[src/rtl/dsa_pkg.sv]
// Shared types for the pixel packing path.
// word_entry_t is one packed memory word as it sits in the word FIFO:
//   addr - word address (byte address >> 2)
//   data - four pixels, lane k at bits [8k+7:8k]
//   strb - byte enables, bit k = lane k
package dsa_pkg;
   localparam int PIX_W      = 8;
   localparam int WORD_BYTES = 4;

   typedef struct packed {
      logic [29:0]                 addr;
      logic [PIX_W*WORD_BYTES-1:0] data;
      logic [WORD_BYTES-1:0]       strb;
   } word_entry_t;
endpackage

[src/rtl/pack_word_fifo.sv]
// Synchronous word FIFO with a registered head.
// Ports:
//   clk, rst_n     - clock, async active-low reset
//   clear_i        - synchronous flush of all entries
//   push_i         - write push_entry_i (dropped when full and not popping)
//   pop_i          - consume the head entry
//   head_o         - head entry, zero when empty
//   valid_o        - FIFO non-empty
//   drop_o         - a push was discarded this cycle
module pack_word_fifo
   import dsa_pkg::*;
#(
   parameter int DEPTH = 4
) (
   input  logic        clk,
   input  logic        rst_n,
   input  logic        clear_i,
   input  logic        push_i,
   input  word_entry_t push_entry_i,
   input  logic        pop_i,
   output word_entry_t head_o,
   output logic        valid_o,
   output logic        drop_o
);
   localparam int AW = $clog2(DEPTH);

   // One extra pointer bit distinguishes full from empty.
   logic [AW:0] wr_ptr_q, rd_ptr_q;
   word_entry_t mem_q [DEPTH];
   logic        empty, full, do_push, do_pop;

   assign empty   = (wr_ptr_q == rd_ptr_q);
   assign full    = (wr_ptr_q[AW] != rd_ptr_q[AW]) &&
                    (wr_ptr_q[AW-1:0] == rd_ptr_q[AW-1:0]);
   assign do_pop  = pop_i && !empty && !clear_i;
   // When full, a same-cycle pop frees the slot the write lands in.
   assign do_push = push_i && !clear_i && (!full || do_pop);
   assign drop_o  = push_i && !clear_i && full && !do_pop;

   assign valid_o = !empty;
   assign head_o  = empty ? '0 : mem_q[rd_ptr_q[AW-1:0]];

   always_ff @(posedge clk or negedge rst_n) begin
      if (!rst_n) begin
         wr_ptr_q <= '0;
         rd_ptr_q <= '0;
      end else if (clear_i) begin
         wr_ptr_q <= '0;
         rd_ptr_q <= '0;
      end else begin
         if (do_push) wr_ptr_q <= wr_ptr_q + 1'b1;
         if (do_pop)  rd_ptr_q <= rd_ptr_q + 1'b1;
      end
   end

   // Storage needs no reset: it is only visible through head_o while non-empty.
   always_ff @(posedge clk) begin
      if (do_push) mem_q[wr_ptr_q[AW-1:0]] <= push_entry_i;
   end
endmodule

[src/rtl/pixel_pack_writer.sv]
// Packs byte-wide pixel writes into 32-bit masked memory words.
// Ports:
//   clk, rst_n                   - clock, async active-low reset
//   clear                        - sync pulse: drop all state, zero counter/flags
//   pix_valid/pix_addr/pix_data  - byte write stream (no backpressure)
//   flush                        - end of frame: drain partial word
//   mem_valid/mem_ready          - word handshake to memory
//   mem_addr/mem_data/mem_strb   - word-aligned address, packed data, byte enables
//   busy                         - work outstanding
//   flush_done                   - one-cycle pulse once a flushed frame has drained
//   overflow                     - sticky, a word was lost on a full FIFO
//   words_out                    - words handed to memory since clear
module pixel_pack_writer
   import dsa_pkg::*;
#(
   parameter int FIFO_DEPTH = 4,
   parameter int CNT_W      = 16
) (
   input  logic             clk,
   input  logic             rst_n,
   input  logic             clear,
   input  logic             pix_valid,
   input  logic [31:0]      pix_addr,
   input  logic [7:0]       pix_data,
   input  logic             flush,
   output logic             mem_valid,
   input  logic             mem_ready,
   output logic [31:0]      mem_addr,
   output logic [31:0]      mem_data,
   output logic [3:0]       mem_strb,
   output logic             busy,
   output logic             flush_done,
   output logic             overflow,
   output logic [CNT_W-1:0] words_out
);
   logic [29:0]      acc_addr_q, acc_addr_d;
   logic [31:0]      acc_data_q, acc_data_d;
   logic [3:0]       acc_strb_q, acc_strb_d;
   logic             flush_pend_q, flush_pend_d;
   logic             overflow_q, overflow_d;
   logic [CNT_W-1:0] words_q, words_d;

   logic        push, pop, fifo_drop, acc_empty, done_c;
   word_entry_t push_entry, head;
   logic [1:0]  lane;
   logic [29:0] pix_word;
   logic [31:0] m_data;
   logic [3:0]  m_strb;

   assign lane      = pix_addr[1:0];
   assign pix_word  = pix_addr[31:2];
   assign acc_empty = (acc_strb_q == 4'h0);
   assign pop       = mem_valid && mem_ready && !clear;
   assign done_c    = flush_pend_q && acc_empty && !mem_valid;

   always_comb begin
      acc_addr_d   = acc_addr_q;
      acc_data_d   = acc_data_q;
      acc_strb_d   = acc_strb_q;
      flush_pend_d = flush_pend_q;
      overflow_d   = overflow_q | fifo_drop;
      words_d      = pop ? words_q + CNT_W'(1) : words_q;
      push         = 1'b0;
      push_entry   = '0;
      m_data       = acc_data_q;
      m_strb       = acc_strb_q | (4'b0001 << lane);
      m_data[{lane, 3'b000} +: 8] = pix_data;

      if (pix_valid) begin
         if (acc_empty || pix_word == acc_addr_q) begin
            if (m_strb == 4'hF) begin
               // Completed word goes straight out; accumulator left empty.
               push       = 1'b1;
               push_entry = '{addr: pix_word, data: m_data, strb: m_strb};
               acc_data_d = '0;
               acc_strb_d = 4'h0;
            end else begin
               acc_addr_d = pix_word;
               acc_data_d = m_data;
               acc_strb_d = m_strb;
            end
         end else begin
            // Word change: evict the partial word, restart with this byte.
            push       = 1'b1;
            push_entry = '{addr: acc_addr_q, data: acc_data_q, strb: acc_strb_q};
            acc_addr_d = pix_word;
            acc_data_d = '0;
            acc_data_d[{lane, 3'b000} +: 8] = pix_data;
            acc_strb_d = 4'b0001 << lane;
         end
      end

      // Flush drains whatever remains after this cycle's byte has merged,
      // but only on a cycle the packing path left the push slot free.
      if ((flush_pend_q || flush) && !push && acc_strb_d != 4'h0) begin
         push       = 1'b1;
         push_entry = '{addr: acc_addr_d, data: acc_data_d, strb: acc_strb_d};
         acc_data_d = '0;
         acc_strb_d = 4'h0;
      end

      if (flush)       flush_pend_d = 1'b1;
      else if (done_c) flush_pend_d = 1'b0;

      if (clear) begin
         acc_addr_d   = '0;
         acc_data_d   = '0;
         acc_strb_d   = '0;
         flush_pend_d = 1'b0;
         overflow_d   = 1'b0;
         words_d      = '0;
         push         = 1'b0;
      end
   end

   always_ff @(posedge clk or negedge rst_n) begin
      if (!rst_n) begin
         acc_addr_q   <= '0;
         acc_data_q   <= '0;
         acc_strb_q   <= '0;
         flush_pend_q <= 1'b0;
         overflow_q   <= 1'b0;
         words_q      <= '0;
      end else begin
         acc_addr_q   <= acc_addr_d;
         acc_data_q   <= acc_data_d;
         acc_strb_q   <= acc_strb_d;
         flush_pend_q <= flush_pend_d;
         overflow_q   <= overflow_d;
         words_q      <= words_d;
      end
   end

   pack_word_fifo #(.DEPTH(FIFO_DEPTH)) u_fifo (
      .clk          (clk),
      .rst_n        (rst_n),
      .clear_i      (clear),
      .push_i       (push),
      .push_entry_i (push_entry),
      .pop_i        (pop),
      .head_o       (head),
      .valid_o      (mem_valid),
      .drop_o       (fifo_drop)
   );

   assign mem_addr   = {head.addr, 2'b00};
   assign mem_data   = head.data;
   assign mem_strb   = head.strb;
   assign busy       = !acc_empty || mem_valid || flush_pend_q;
   assign flush_done = done_c && !clear;
   assign overflow   = overflow_q;
   assign words_out  = words_q;
endmodule

[config.mk]
export PLATFORM = ihp-sg13g2
export DESIGN_NAME = pixel_pack_writer
export DESIGN_NICKNAME = d
export VERILOG_FILES = /design/src/rtl/dsa_pkg.sv /design/src/rtl/pack_word_fifo.sv /design/src/rtl/pixel_pack_writer.sv
export SDC_FILE = /design/constraint.sdc
export NUM_CORES = 1
export LEC_CHECK = 0
export CORE_ASPECT_RATIO = 0.8
export CORE_MARGIN = 25
export CORE_UTILIZATION = 45
export CTS_CLUSTER_DIAMETER = 40
export DETAILED_ROUTE_END_ITERATION = 8
export DONT_BUFFER_PORTS = 1
export HOLD_SLACK_MARGIN = 0.12
export PLACE_DENSITY_LB_ADDON = 0.1
export REMOVE_ABC_BUFFERS = 1
export SETUP_SLACK_MARGIN = 0.1
export SLEW_MARGIN = 20
export SYNTH_ARGS = -nofsm -noshare
export SYNTH_HDL_FRONTEND = slang
export SYNTH_SLANG_ARGS = --single-unit
[constraint.sdc]
create_clock -name clk -period 1.9 [get_ports clk]
set_input_delay 0.095 -clock clk [delete_from_list [all_inputs] [get_ports clk]]
set_output_delay 0.095 -clock clk [all_outputs]
set_load 0.03 [all_outputs]
==> results of run 1 <==
registers in the layout, summed over array words and instances (netlist names):
name	count
u_fifo.mem_q	264
acc_data_q	32
acc_addr_q	30
words_out	16
acc_strb_q	4
u_fifo.rd_ptr_q	3
u_fifo.wr_ptr_q	3
flush_pend_q	1
overflow	1
what timing repair did:
action / in CTS / in global routing
pin swaps: 51 / 46
gates resized for setup: 147 / 60
endpoints found under the setup margin: 358 / 352
hold buffers: 69 / 4
setup buffers: 44 / 28
gates cloned: 0 / 0
hold endpoints to repair: 299 / 22
power by group:
group          total (mW)  switching, mW  internal [mW]
Combinational        5.30           2.21           3.09
Sequential           12.0          0.361           11.6
Clock                11.4           3.14           8.25
Total                28.7           5.71           23.0
path summary, 6_finish.rpt:
kind | slack [ns] | endpoint | startpoint
max in group asynchronous | 0.98 | acc_addr_q[17] | rst_n
min in group asynchronous | 0.48 | acc_strb_q[0] | rst_n
worst min register to register | 0.31 | u_fifo.mem_q[2][12] | u_fifo.mem_q[2][12]
worst min-delay path | 0.15 | u_fifo.mem_q[0][0] | pix_valid
worst max-delay path | -0.47 | u_fifo.mem_q[1][2] | acc_addr_q[7]
worst max register to register | -0.47 | u_fifo.mem_q[1][2] | acc_addr_q[7]
synth_stat cells:
cell type / instances
a21o_1: 9
a21oi_1: 69
a21oi_2: 1
a221oi_1: 5
a22oi_1: 65
and2_1: 104
and3_1: 4
and4_1: 5
and4_2: 2
buf_1: 148
buf_16: 20
buf_2: 15
buf_4: 4
buf_8: 28
dfrbpq_1: 354
inv_1: 11
mux2_1: 266
mux4_1: 66
nand2_1: 74
nand2b_1: 8
nand2b_2: 1
nand3_1: 33
nand4_1: 12
nor2_1: 79
nor2b_1: 5
nor3_1: 4
nor4_1: 1
nor4_2: 2
o21ai_1: 99
or2_1: 2
or2_2: 1
tiehi: 1
tielo: 1
xnor2_1: 42
xor2_1: 10
cells by family after synthesis:
logic type | share of synthesized area [%]
compound gates | 7.219
xor+xnor | 2.242
buf+inv | 8.600
flops | 51.50
mux | 21.80
other cells | 0.04311
simple gates | 8.589
layout by cell type, fill, tap and decap left out, types with 50 or more instances in the layout:
cell type,n
dfrbpq_1,350
mux2_1,266
tiehi,264
buf_16,169
buf_1,168
and2_1,102
o21ai_1,99
nand2_1,72
dlygate4sd3_1,71
a21oi_1,68
mux4_1,66
a22oi_1,65
buf_2,50
area by class of cell:
class / instances / area (µm²)
Timing Repair Buffer: 421 / 7033
Tie cell: 266 / 1931
Clock inverter: 36 / 259.5
Inverter: 11 / 59.88
Fill cell: 3503 / 28770
Clock buffer: 112 / 4863
Multi-Input combinational cell: 969 / 13590
Sequential cell: 354 / 17350
worst register-to-register path, stage by stage, from the launching register on:
cell	delay, ns
dfrbpq_1	0.18
xnor2_1	0.09
nand4_1	0.27
nor4_2	0.20
buf_2	0.13
a21oi_2	0.08
buf_8	0.10
a221oi_1	0.18
buf_1	0.12
buf_1	0.07
buf_1	0.06
buf_1	0.06
buf_1	0.06
buf_1	0.06
buf_1	0.06
buf_1	0.06
buf_1	0.06
buf_2	0.08
nor2_2	0.03
or2_2	0.17
mux2_1	0.12
layer usage:
metal	up-vias	global-route usage, %
Metal1	6702	-
Metal2	6095	20.26
Metal3	218	14.41
Metal5	-	0
Metal4	5	0.07344
==> flow_summary.json, run 1 <==
{
  "clock.fmax_mhz": 422.4,
  "path_max_fanout": 5,
  "vias_per_cell": 6.003,
  "cp-start-kind": "flop",
  "final_util_pct": 61.04,
  "core_um2": 73850,
  "reg2regPathDepth": 20,
  "wl_metal2_um": 36260,
  "min_path_cells": 4,
  "synth_cell_types": 35,
  "fp.dieW_um": 355.8,
  "antenna_left": 0,
  "clk_pin_slew_ns": 0.02,
  "path_depth": 20,
  "grt-ovfl-total": 0,
  "start_util_pct": 45.60,
  "max-slew-margin-rel_pct": 71.80,
  "postLayoutSetupSlackWorst_ns": -0.4676,
  "wl_metal3_um": 32310,
  "clkLatencyLatePin_ns": 0.32,
  "rsz0062_at_grt": "true",
  "row_count": 64,
  "drc": 0,
  "grt_pass1_wl_um": 104000,
  "tightest_slew_ns": 0.7070,
  "hp-class": "in -> reg",
  "cp-end-kind": "flop",
  "drtIter0Drc": 777,
  "cp.buffers_inverters": 12,
  "fin_cells": 2169,
  "grt_pass1_vias": 13794,
  "cts_sinks": 354,
  "wl_metal4_um": 1468,
  "worst_ir_drop_vdd_v": 0.01098,
  "ys_ff_latch": 354,
  "dp_hpwl_um": 47680,
  "cp_slowest_cell": "nand4_1",
  "tap_cells": 0,
  "max-cap-violations": 0,
  "critPathArrivalTime_ns": 2.57,
  "diodes": 0,
  "hold_slack_ns": 0.1512,
  "synth.avg_cell_area_um2": 21.71,
  "clock_skew_ns": 0.01318,
  "antenna_found_initial": 0,
  "hold_viol": 0,
  "place_ws_ns": -0.5193,
  "root_buffer": "buf_16",
  "netlist_area_um2": 33670,
  "synth_top_cells_by_area": "dfrbpq_1, mux2_1, mux4_1, buf_1, and2_1",
  "drv_fanout": 4,
  "place_area_um2": 35840,
  "netlist_instances": 1551,
  "cts_inserted_buffers": 93,
  "min_period_ns": 2.368,
  "detail_route.wl_per_cell_um": 32.30,
  "p_leak_nw": 2228,
  "routed_wl_um": 70060,
  "htree_levels": 4,
  "yosysTopAreaCellShare_pct": 51.50,
  "grt_max_degree": 103,
  "synth_top_cell_by_area": "dfrbpq_1",
  "critPathKind": "reg -> reg",
  "grt_usage_pct": 8.536,
  "failed_checks": "max-fanout violations, negative setup slack",
  "die_y_um": 294.7,
  "path_common_cell": "buf_1",
  "dp.cells": 1867,
  "setup_viol": 304,
  "outcome": "finished, violations left",
  "dieArea_um2": 104900,
  "drt_first_pass_iters": 5,
  "io_pins": 134,
  "place.gp.congestion": 0.4929,
  "period_share_pct": 124.6,
  "area_growth_pct": 33.88,
  "ys_warn_count": 1,
  "vias": 13020,
  "setup-tns-final_ns": -119.20,
  "slowest_delay_ns": 0.27,
  "clk_path_buf_depth": 3,
  "slew_violations": 0,
  "layout-drive-gt1-share_pct": 17.15,
  "power_density_nw_per_um2": 636.4,
  "topRoutingLayerUsed": "Metal5",
  "final_design_area_no_fill_um2": 45080,
  "ys_seq_area_share_pct": 51.50,
  "portBuffers": 0,
  "nets": 2162,
  "cts_tree": "built",
  "crit_family": "buffers and inverters",
  "required_ns": 2.10,
  "worstPathCellList": "xnor2_1 > nand4_1 > nor4_2 > buf_2 > a21oi_2 > buf_8 > a221oi_1 > buf_1 > buf_1 > buf_1 > buf_1 > buf_1 > buf_1 > buf_1 > buf_1 > buf_1 > buf_2 > nor2_2 > or2_2 > mux2_1",
  "p_total_mw": 28.69
}
Power figures use the tool's default switching activity.
==> inputs of run 2 (changes only) <==
--- a/config.mk
+++ b/config.mk
@@ -11,10 +11,11 @@
 export CTS_CLUSTER_DIAMETER = 40
 export DETAILED_ROUTE_END_ITERATION = 8
 export DONT_BUFFER_PORTS = 1
-export HOLD_SLACK_MARGIN = 0.12
+export HOLD_SLACK_MARGIN = 0.06
 export PLACE_DENSITY_LB_ADDON = 0.1
 export REMOVE_ABC_BUFFERS = 1
 export SETUP_SLACK_MARGIN = 0.1
+export SKIP_LAST_GASP = 1
 export SLEW_MARGIN = 20
 export SYNTH_ARGS = -nofsm -noshare
 export SYNTH_HDL_FRONTEND = slang
==> flow_summary.json, run 2 (synthesis gave the netlist of run 1 again) <==
{
  "tap_cells": 0,
  "antenna_found_initial": 0,
  "drt_first_pass_iters": 5,
  "power_switching_mw": 5.723,
  "routed_wl_um": 71430,
  "worstPathCellList": "xnor2_1 > nand4_1 > nor4_2 > buf_2 > a21oi_2 > buf_8 > a221oi_1 > buf_1 > buf_1 > buf_1 > buf_1 > buf_1 > buf_1 > buf_1 > buf_1 > buf_1 > buf_2 > nor2_2 > or2_2 > mux2_1",
  "grt_pass1_wl_um": 104600,
  "final_cell_mix": "dfrbpq_1, mux2_1, tiehi, buf_1, buf_16",
  "row_count": 64,
  "r2r_setup_slack_ns": -0.48,
  "place_area_um2": 35840,
  "r2r_end": "u_fifo.mem_q[1][2]",
  "place.gp.congestion": 0.4929,
  "n_fill_cell": 3510,
  "final_common_cell": "dfrbpq_1",
  "cp-start-kind": "flop",
  "cts_tree": "built",
  "grt_pass1_vias": 13805,
  "critPathKind": "reg -> reg",
  "portBuffers": 0,
  "outcome": "finished, violations left",
  "fp.dieW_um": 355.8,
  "clk_path_buf_depth": 3,
  "detail_route.wl_per_cell_um": 32.78,
  "io_pins": 134,
  "max-cap-violations": 0,
  "die_y_um": 294.7,
  "rsz0062_at_grt": "true",
  "drv_fanout": 1,
  "setup-tns-final_ns": -123.24,
  "worst_ir_drop_vdd_v": 0.01100,
  "drc": 0,
  "dp.cells": 1867,
  "final_util_pct": 60.95,
  "worstHoldStart": "pix_data[0]",
  "vias": 13211,
  "clock.fmax_mhz": 419.9,
  "slew_violations": 0,
  "p_leak_nw": 2227,
  "r2r-start": "acc_addr_q[14]",
  "crit_family": "buffers and inverters",
  "core_um2": 73850,
  "min_period_ns": 2.381,
  "path_max_fanout": 5,
  "cp-end-kind": "flop",
  "cts_sinks": 354,
  "cts_inserted_buffers": 93,
  "slowest_delay_ns": 0.28,
  "hold_viol": 0,
  "min_delay_worst_endpoint": "acc_data_q[24]",
  "p_int_mw": 22.96,
  "hp-class": "in -> reg",
  "cp_slowest_cell": "nand4_1",
  "required_ns": 2.10,
  "fin_cells": 2179,
  "reg2regPathDepth": 20,
  "nets": 2172,
  "dieArea_um2": 104900,
  "postLayoutSetupSlackWorst_ns": -0.4813,
  "antenna_left": 0,
  "grt-ovfl-total": 0,
  "grt_usage_pct": 8.600,
  "seqCellArea_um2": 17350,
  "pwr-share-seq_pct": 41.8,
  "p_sw_share_pct": 19.95,
  "largest_reg_flops": 264,
  "multi_input_area_um2": 13580,
  "root_buffer": "buf_16",
  "drtIter0Drc": 805,
  "cp.buffers_inverters": 12,
  "final_design_area_no_fill_um2": 45020,
  "min_path_cells": 3,
  "dp_hpwl_um": 47680,
  "path_common_cell": "buf_1",
  "clk_pin_slew_ns": 0.02,
  "layout-drive-gt1-share_pct": 16.93,
  "combPwrFrac_pct": 18.4,
  "failed_checks": "max-fanout violations, negative setup slack",
  "critPathArrivalTime_ns": 2.58,
  "htree_levels": 4,
  "diodes": 0,
  "clock_skew_ns": 0.01204,
  "period_share_pct": 125.3,
  "power_frac_clock_pct": 39.7,
  "hold_slack_ns": 0.09081,
  "grt_max_degree": 104,
  "area_growth_pct": 33.68,
  "tightest_slew_ns": 0.4040,
  "p_total_mw": 28.69,
  "vias_per_cell": 6.063,
  "clkLatencyLatePin_ns": 0.32,
  "power_density_nw_per_um2": 637.3,
  "max-slew-margin-rel_pct": 83.89,
  "start_util_pct": 45.60,
  "place_ws_ns": -0.5193,
  "setup_viol": 304
}
## run 2: changes by cell type in the layout (fill, tap and decap cells not counted), sizes merged
cell / previous run / this run
buf: 462 / 476
dlygate4sd3: 71 / 67
## run 2: cell type report
class / instances / share of cell area (%)
clock buffer: 112 / 10.80
clock inverter: 36 / 0.5764
multi-input combinational: 969 / 30.17
timing repair buffer: 431 / 15.49
tie: 266 / 4.289
inverter: 11 / 0.1330
sequential: 354 / 38.54
## run 2: what timing repair did
action / CTS / global route
cloned: 0 / 0
pin swaps: 51 / 41
endpoints found under the setup margin: 358 / 352
hold endpoints to repair: 156 / 0
gates resized for setup: 133 / 72
setup buffers: 44 / 27
hold buffers: 67 / 0
## run 2: worst max path at each step
stage                                   from                   to  slack [ns]  cells past startpoint
after CTS                     acc_addr_q[11]  u_fifo.mem_q[1][29]       -0.49                     15
final                         acc_addr_q[14]   u_fifo.mem_q[1][2]       -0.48                     20
after detailed placement      acc_addr_q[26]       acc_data_q[14]       -0.52                     15
after global routing          acc_addr_q[11]  u_fifo.mem_q[1][31]       -0.66                     15
after global placement         acc_addr_q[8]       acc_data_q[11]       -0.49                     14
after floorplan           u_fifo.rd_ptr_q[0]   u_fifo.mem_q[3][0]       -3.97                      4
## run 2: metal layers
metal	up-vias	share of wire [%]	routed length, µm	GRT usage [%]
Metal5	-	0.071	51	0
Metal4	10	2.9	2086	0.07344
Metal3	303	46	32960	14.57
Metal2	6172	51	36330	20.34
Metal1	6726	-	-	-
## run 2: power groups by stage
| stage | sequential, mW | clock [mW] | combinational (mW) |
|---|---|---|---|
| finish | 12.0 | 11.4 | 5.29 |
| global route | 12.1 | 11.8 | 5.66 |
| CTS | 12.0 | 11.5 | 5.15 |
| detailed placement | 12.1 | 0 | 4.62 |
| global placement | 12.1 | 0 | 4.60 |
| floorplan | 12.2 | 0 | 3.46 |
## run 2: worst reg2reg max path: stages, from the launching register on
cell and delay, ns:
dfrbpq_1 0.19, xnor2_1 0.09, nand4_1 0.28, nor4_2 0.20
buf_2 0.13, a21oi_2 0.08, buf_8 0.10, a221oi_1 0.18
buf_1 0.12, buf_1 0.07, buf_1 0.06, buf_1 0.06
buf_1 0.06, buf_1 0.06, buf_1 0.06, buf_1 0.06
buf_1 0.06, buf_2 0.08, nor2_2 0.03, or2_2 0.17
mux2_1 0.12
==> inputs of run 3 (changes only) <==
==> constraint.sdc (replaced) <==
create_clock -name clk -period 1.9 [get_ports clk]
set_input_delay 0.38 -clock clk [delete_from_list [all_inputs] [get_ports clk]]
set_output_delay 0.38 -clock clk [all_outputs]
set_load 0.03 [all_outputs]
==> flow_summary.json, run 3 (synthesis gave the netlist of run 1 again) <==
{
  "outcome": "finished, violations left",
  "failed_checks": "max-fanout violations, negative setup slack",
  "multi_input_area_um2": 13650,
  "vias_per_cell": 6.014,
  "clock.fmax_mhz": 425.3,
  "vias": 12594,
  "p_leak_nw": 2283,
  "grt_usage_pct": 8.260,
  "max-cap-violations": 0,
  "htree_levels": 4,
  "root_buffer": "buf_16",
  "setup_viol": 304,
  "grt_pass1_vias": 13585,
  "cts_sinks": 354,
  "largest_reg_flops": 264,
  "p_int_mw": 23.12,
  "setup-tns-final_ns": -119.00,
  "hold_viol": 0,
  "grt_pass1_wl_um": 101100,
  "slowest_delay_ns": 0.22,
  "worst_ir_drop_vdd_v": 0.009338,
  "area_growth_pct": 30.24,
  "start_util_pct": 45.60,
  "routed_wl_um": 67200,
  "antenna_left": 0,
  "grt-ovfl-total": 0,
  "drc": 0,
  "clk_path_buf_depth": 3,
  "tightest_slew_ns": 0.4147,
  "power_frac_clock_pct": 39.2,
  "p_sw_share_pct": 19.80,
  "cts_tree": "built",
  "tap_cells": 0,
  "cp-end-kind": "flop",
  "n_fill_cell": 3559,
  "crit_family": "buffers and inverters",
  "postCtsHoldBufs": 0,
  "place_area_um2": 35890,
  "power_density_nw_per_um2": 657.3,
  "clock_skew_ns": 0.008591,
  "power_switching_mw": 5.708,
  "place.gp.congestion": 0.4944,
  "antenna_found_initial": 0,
  "dieArea_um2": 104900,
  "core_um2": 73850,
  "portBuffers": 0,
  "drv_fanout": 1,
  "combPwrFrac_pct": 19.1,
  "min_period_ns": 2.351,
  "rsz0062_at_grt": "true",
  "required_ns": 2.10,
  "period_share_pct": 123.8,
  "final_design_area_no_fill_um2": 43860,
  "detail_route.wl_per_cell_um": 32.09,
  "worstPathCellList": "xnor2_1 > nand4_1 > buf_4 > nor4_2 > buf_2 > a21oi_2 > a221oi_1 > buf_1 > buf_1 > buf_1 > buf_1 > buf_1 > buf_1 > buf_1 > buf_1 > buf_2 > buf_8 > nor2_2 > or2_1 > mux2_1",
  "die_y_um": 294.7,
  "critPathKind": "reg -> reg",
  "layout-drive-gt1-share_pct": 19.68,
  "postLayoutSetupSlackWorst_ns": -0.4514,
  "max-slew-margin-rel_pct": 83.46,
  "use_metal2_pct": 19.30,
  "cp.buffers_inverters": 12,
  "pwr-share-seq_pct": 41.7,
  "cp-start-kind": "flop",
  "clk_pin_slew_ns": 0.02,
  "diodes": 0,
  "cp_slowest_cell": "a221oi_1",
  "path_common_cell": "buf_1",
  "row_count": 64,
  "slew_violations": 0,
  "nets": 2082,
  "drtIter0Drc": 533,
  "top_usage_layer": "Metal2",
  "dp_hpwl_um": 48230,
  "cts_inserted_buffers": 93,
  "use_metal3_pct": 14.12,
  "fp.dieW_um": 355.8,
  "io_pins": 134,
  "final_cell_mix": "dfrbpq_1, mux2_1, tiehi, buf_1, buf_16",
  "hp-class": "in -> reg",
  "critPathArrivalTime_ns": 2.55,
  "path_max_fanout": 8,
  "seqCellArea_um2": 17360,
  "metal4_usage_pct": 0.1469,
  "final_common_cell": "dfrbpq_1",
  "grt_max_degree": 104,
  "drt_first_pass_iters": 4,
  "clkLatencyLatePin_ns": 0.32
}
-- run 3: routing by layer --
| metal | vias up | wire length, µm |
|---|---|---|
| Metal5 | - | 0 |
| Metal4 | 0 | 1103 |
| Metal3 | 182 | 31220 |
| Metal2 | 5863 | 34870 |
| Metal1 | 6549 | - |
-- run 3: cell type report --
| cell class | instances | share of cell area (%) |
|---|---|---|
| inverter | 11 | 0.1365 |
| clock inverter | 41 | 0.7033 |
| sequential | 354 | 39.58 |
| clock buffer | 112 | 10.94 |
| multi-input combinational | 969 | 31.13 |
| tie | 266 | 4.402 |
| timing repair buffer | 341 | 13.11 |
-- run 3: worst paths after layout --
kind | start | endpoint | slack [ns] | cells after the start
max in group asynchronous | rst_n | acc_data_q[14] | 1.64 | 0
min in group asynchronous | rst_n | acc_addr_q[5] | 0.17 | 0
setup reg to reg | acc_addr_q[12] | u_fifo.mem_q[1][3] | -0.45 | 20
setup / recovery | acc_addr_q[12] | u_fifo.mem_q[1][3] | -0.45 | 20
hold reg to reg | u_fifo.mem_q[0][35] | u_fifo.mem_q[0][35] | 0.31 | 1
hold / removal | clear | acc_addr_q[3] | 0.12 | 1
-- run 3: power by group through the flow --
stage                     Combinational (mW)  Sequential, mW  Clock (mW)
after floorplan                         3.46            12.2           0
after global placement                  4.64            12.1           0
after detailed placement                4.66            12.1           0
after CTS                               5.15            12.0        11.4
after global routing                    5.88            12.1        11.7
final                                   5.51            12.0        11.3
-- run 3: what timing repair did --
| action | 4_1_cts | 5_1_grt |
|---|---|---|
| endpoints found under the setup margin | 372 | 352 |
| setup buffers | 42 | 17 |
| gates resized for setup | 168 | 113 |
| pin swaps | 53 | 51 |
-- run 3: per-stage QoR --
step	util (%)	total power, mW	worst slack [ns]	std cells	hold WS [ns]
finish	59.38	28.83	-0.4514	2094	0.1217
global route	59.38	29.69	-0.6209	2094	0.1013
CTS	58.09	28.53	-0.3958	2077	0.09948
detailed placement	48.60	16.75	-0.7709	1882	0.3094
global placement	48.60	16.71	-0.7581	1882	0.3077
floorplan	-	15.66	-3.971	1600	0.2968
-- run 3: worst reg2reg max path, stage delays in order (launching register included) --
cell	delay, ns
dfrbpq_1	0.19
xnor2_1	0.09
nand4_1	0.14
buf_4	0.12
nor4_2	0.19
buf_2	0.13
a21oi_2	0.11
a221oi_1	0.22
buf_1	0.12
buf_1	0.07
buf_1	0.06
buf_1	0.06
buf_1	0.06
buf_1	0.06
buf_1	0.07
buf_1	0.06
buf_2	0.08
buf_8	0.08
nor2_2	0.02
or2_1	0.16
mux2_1	0.13
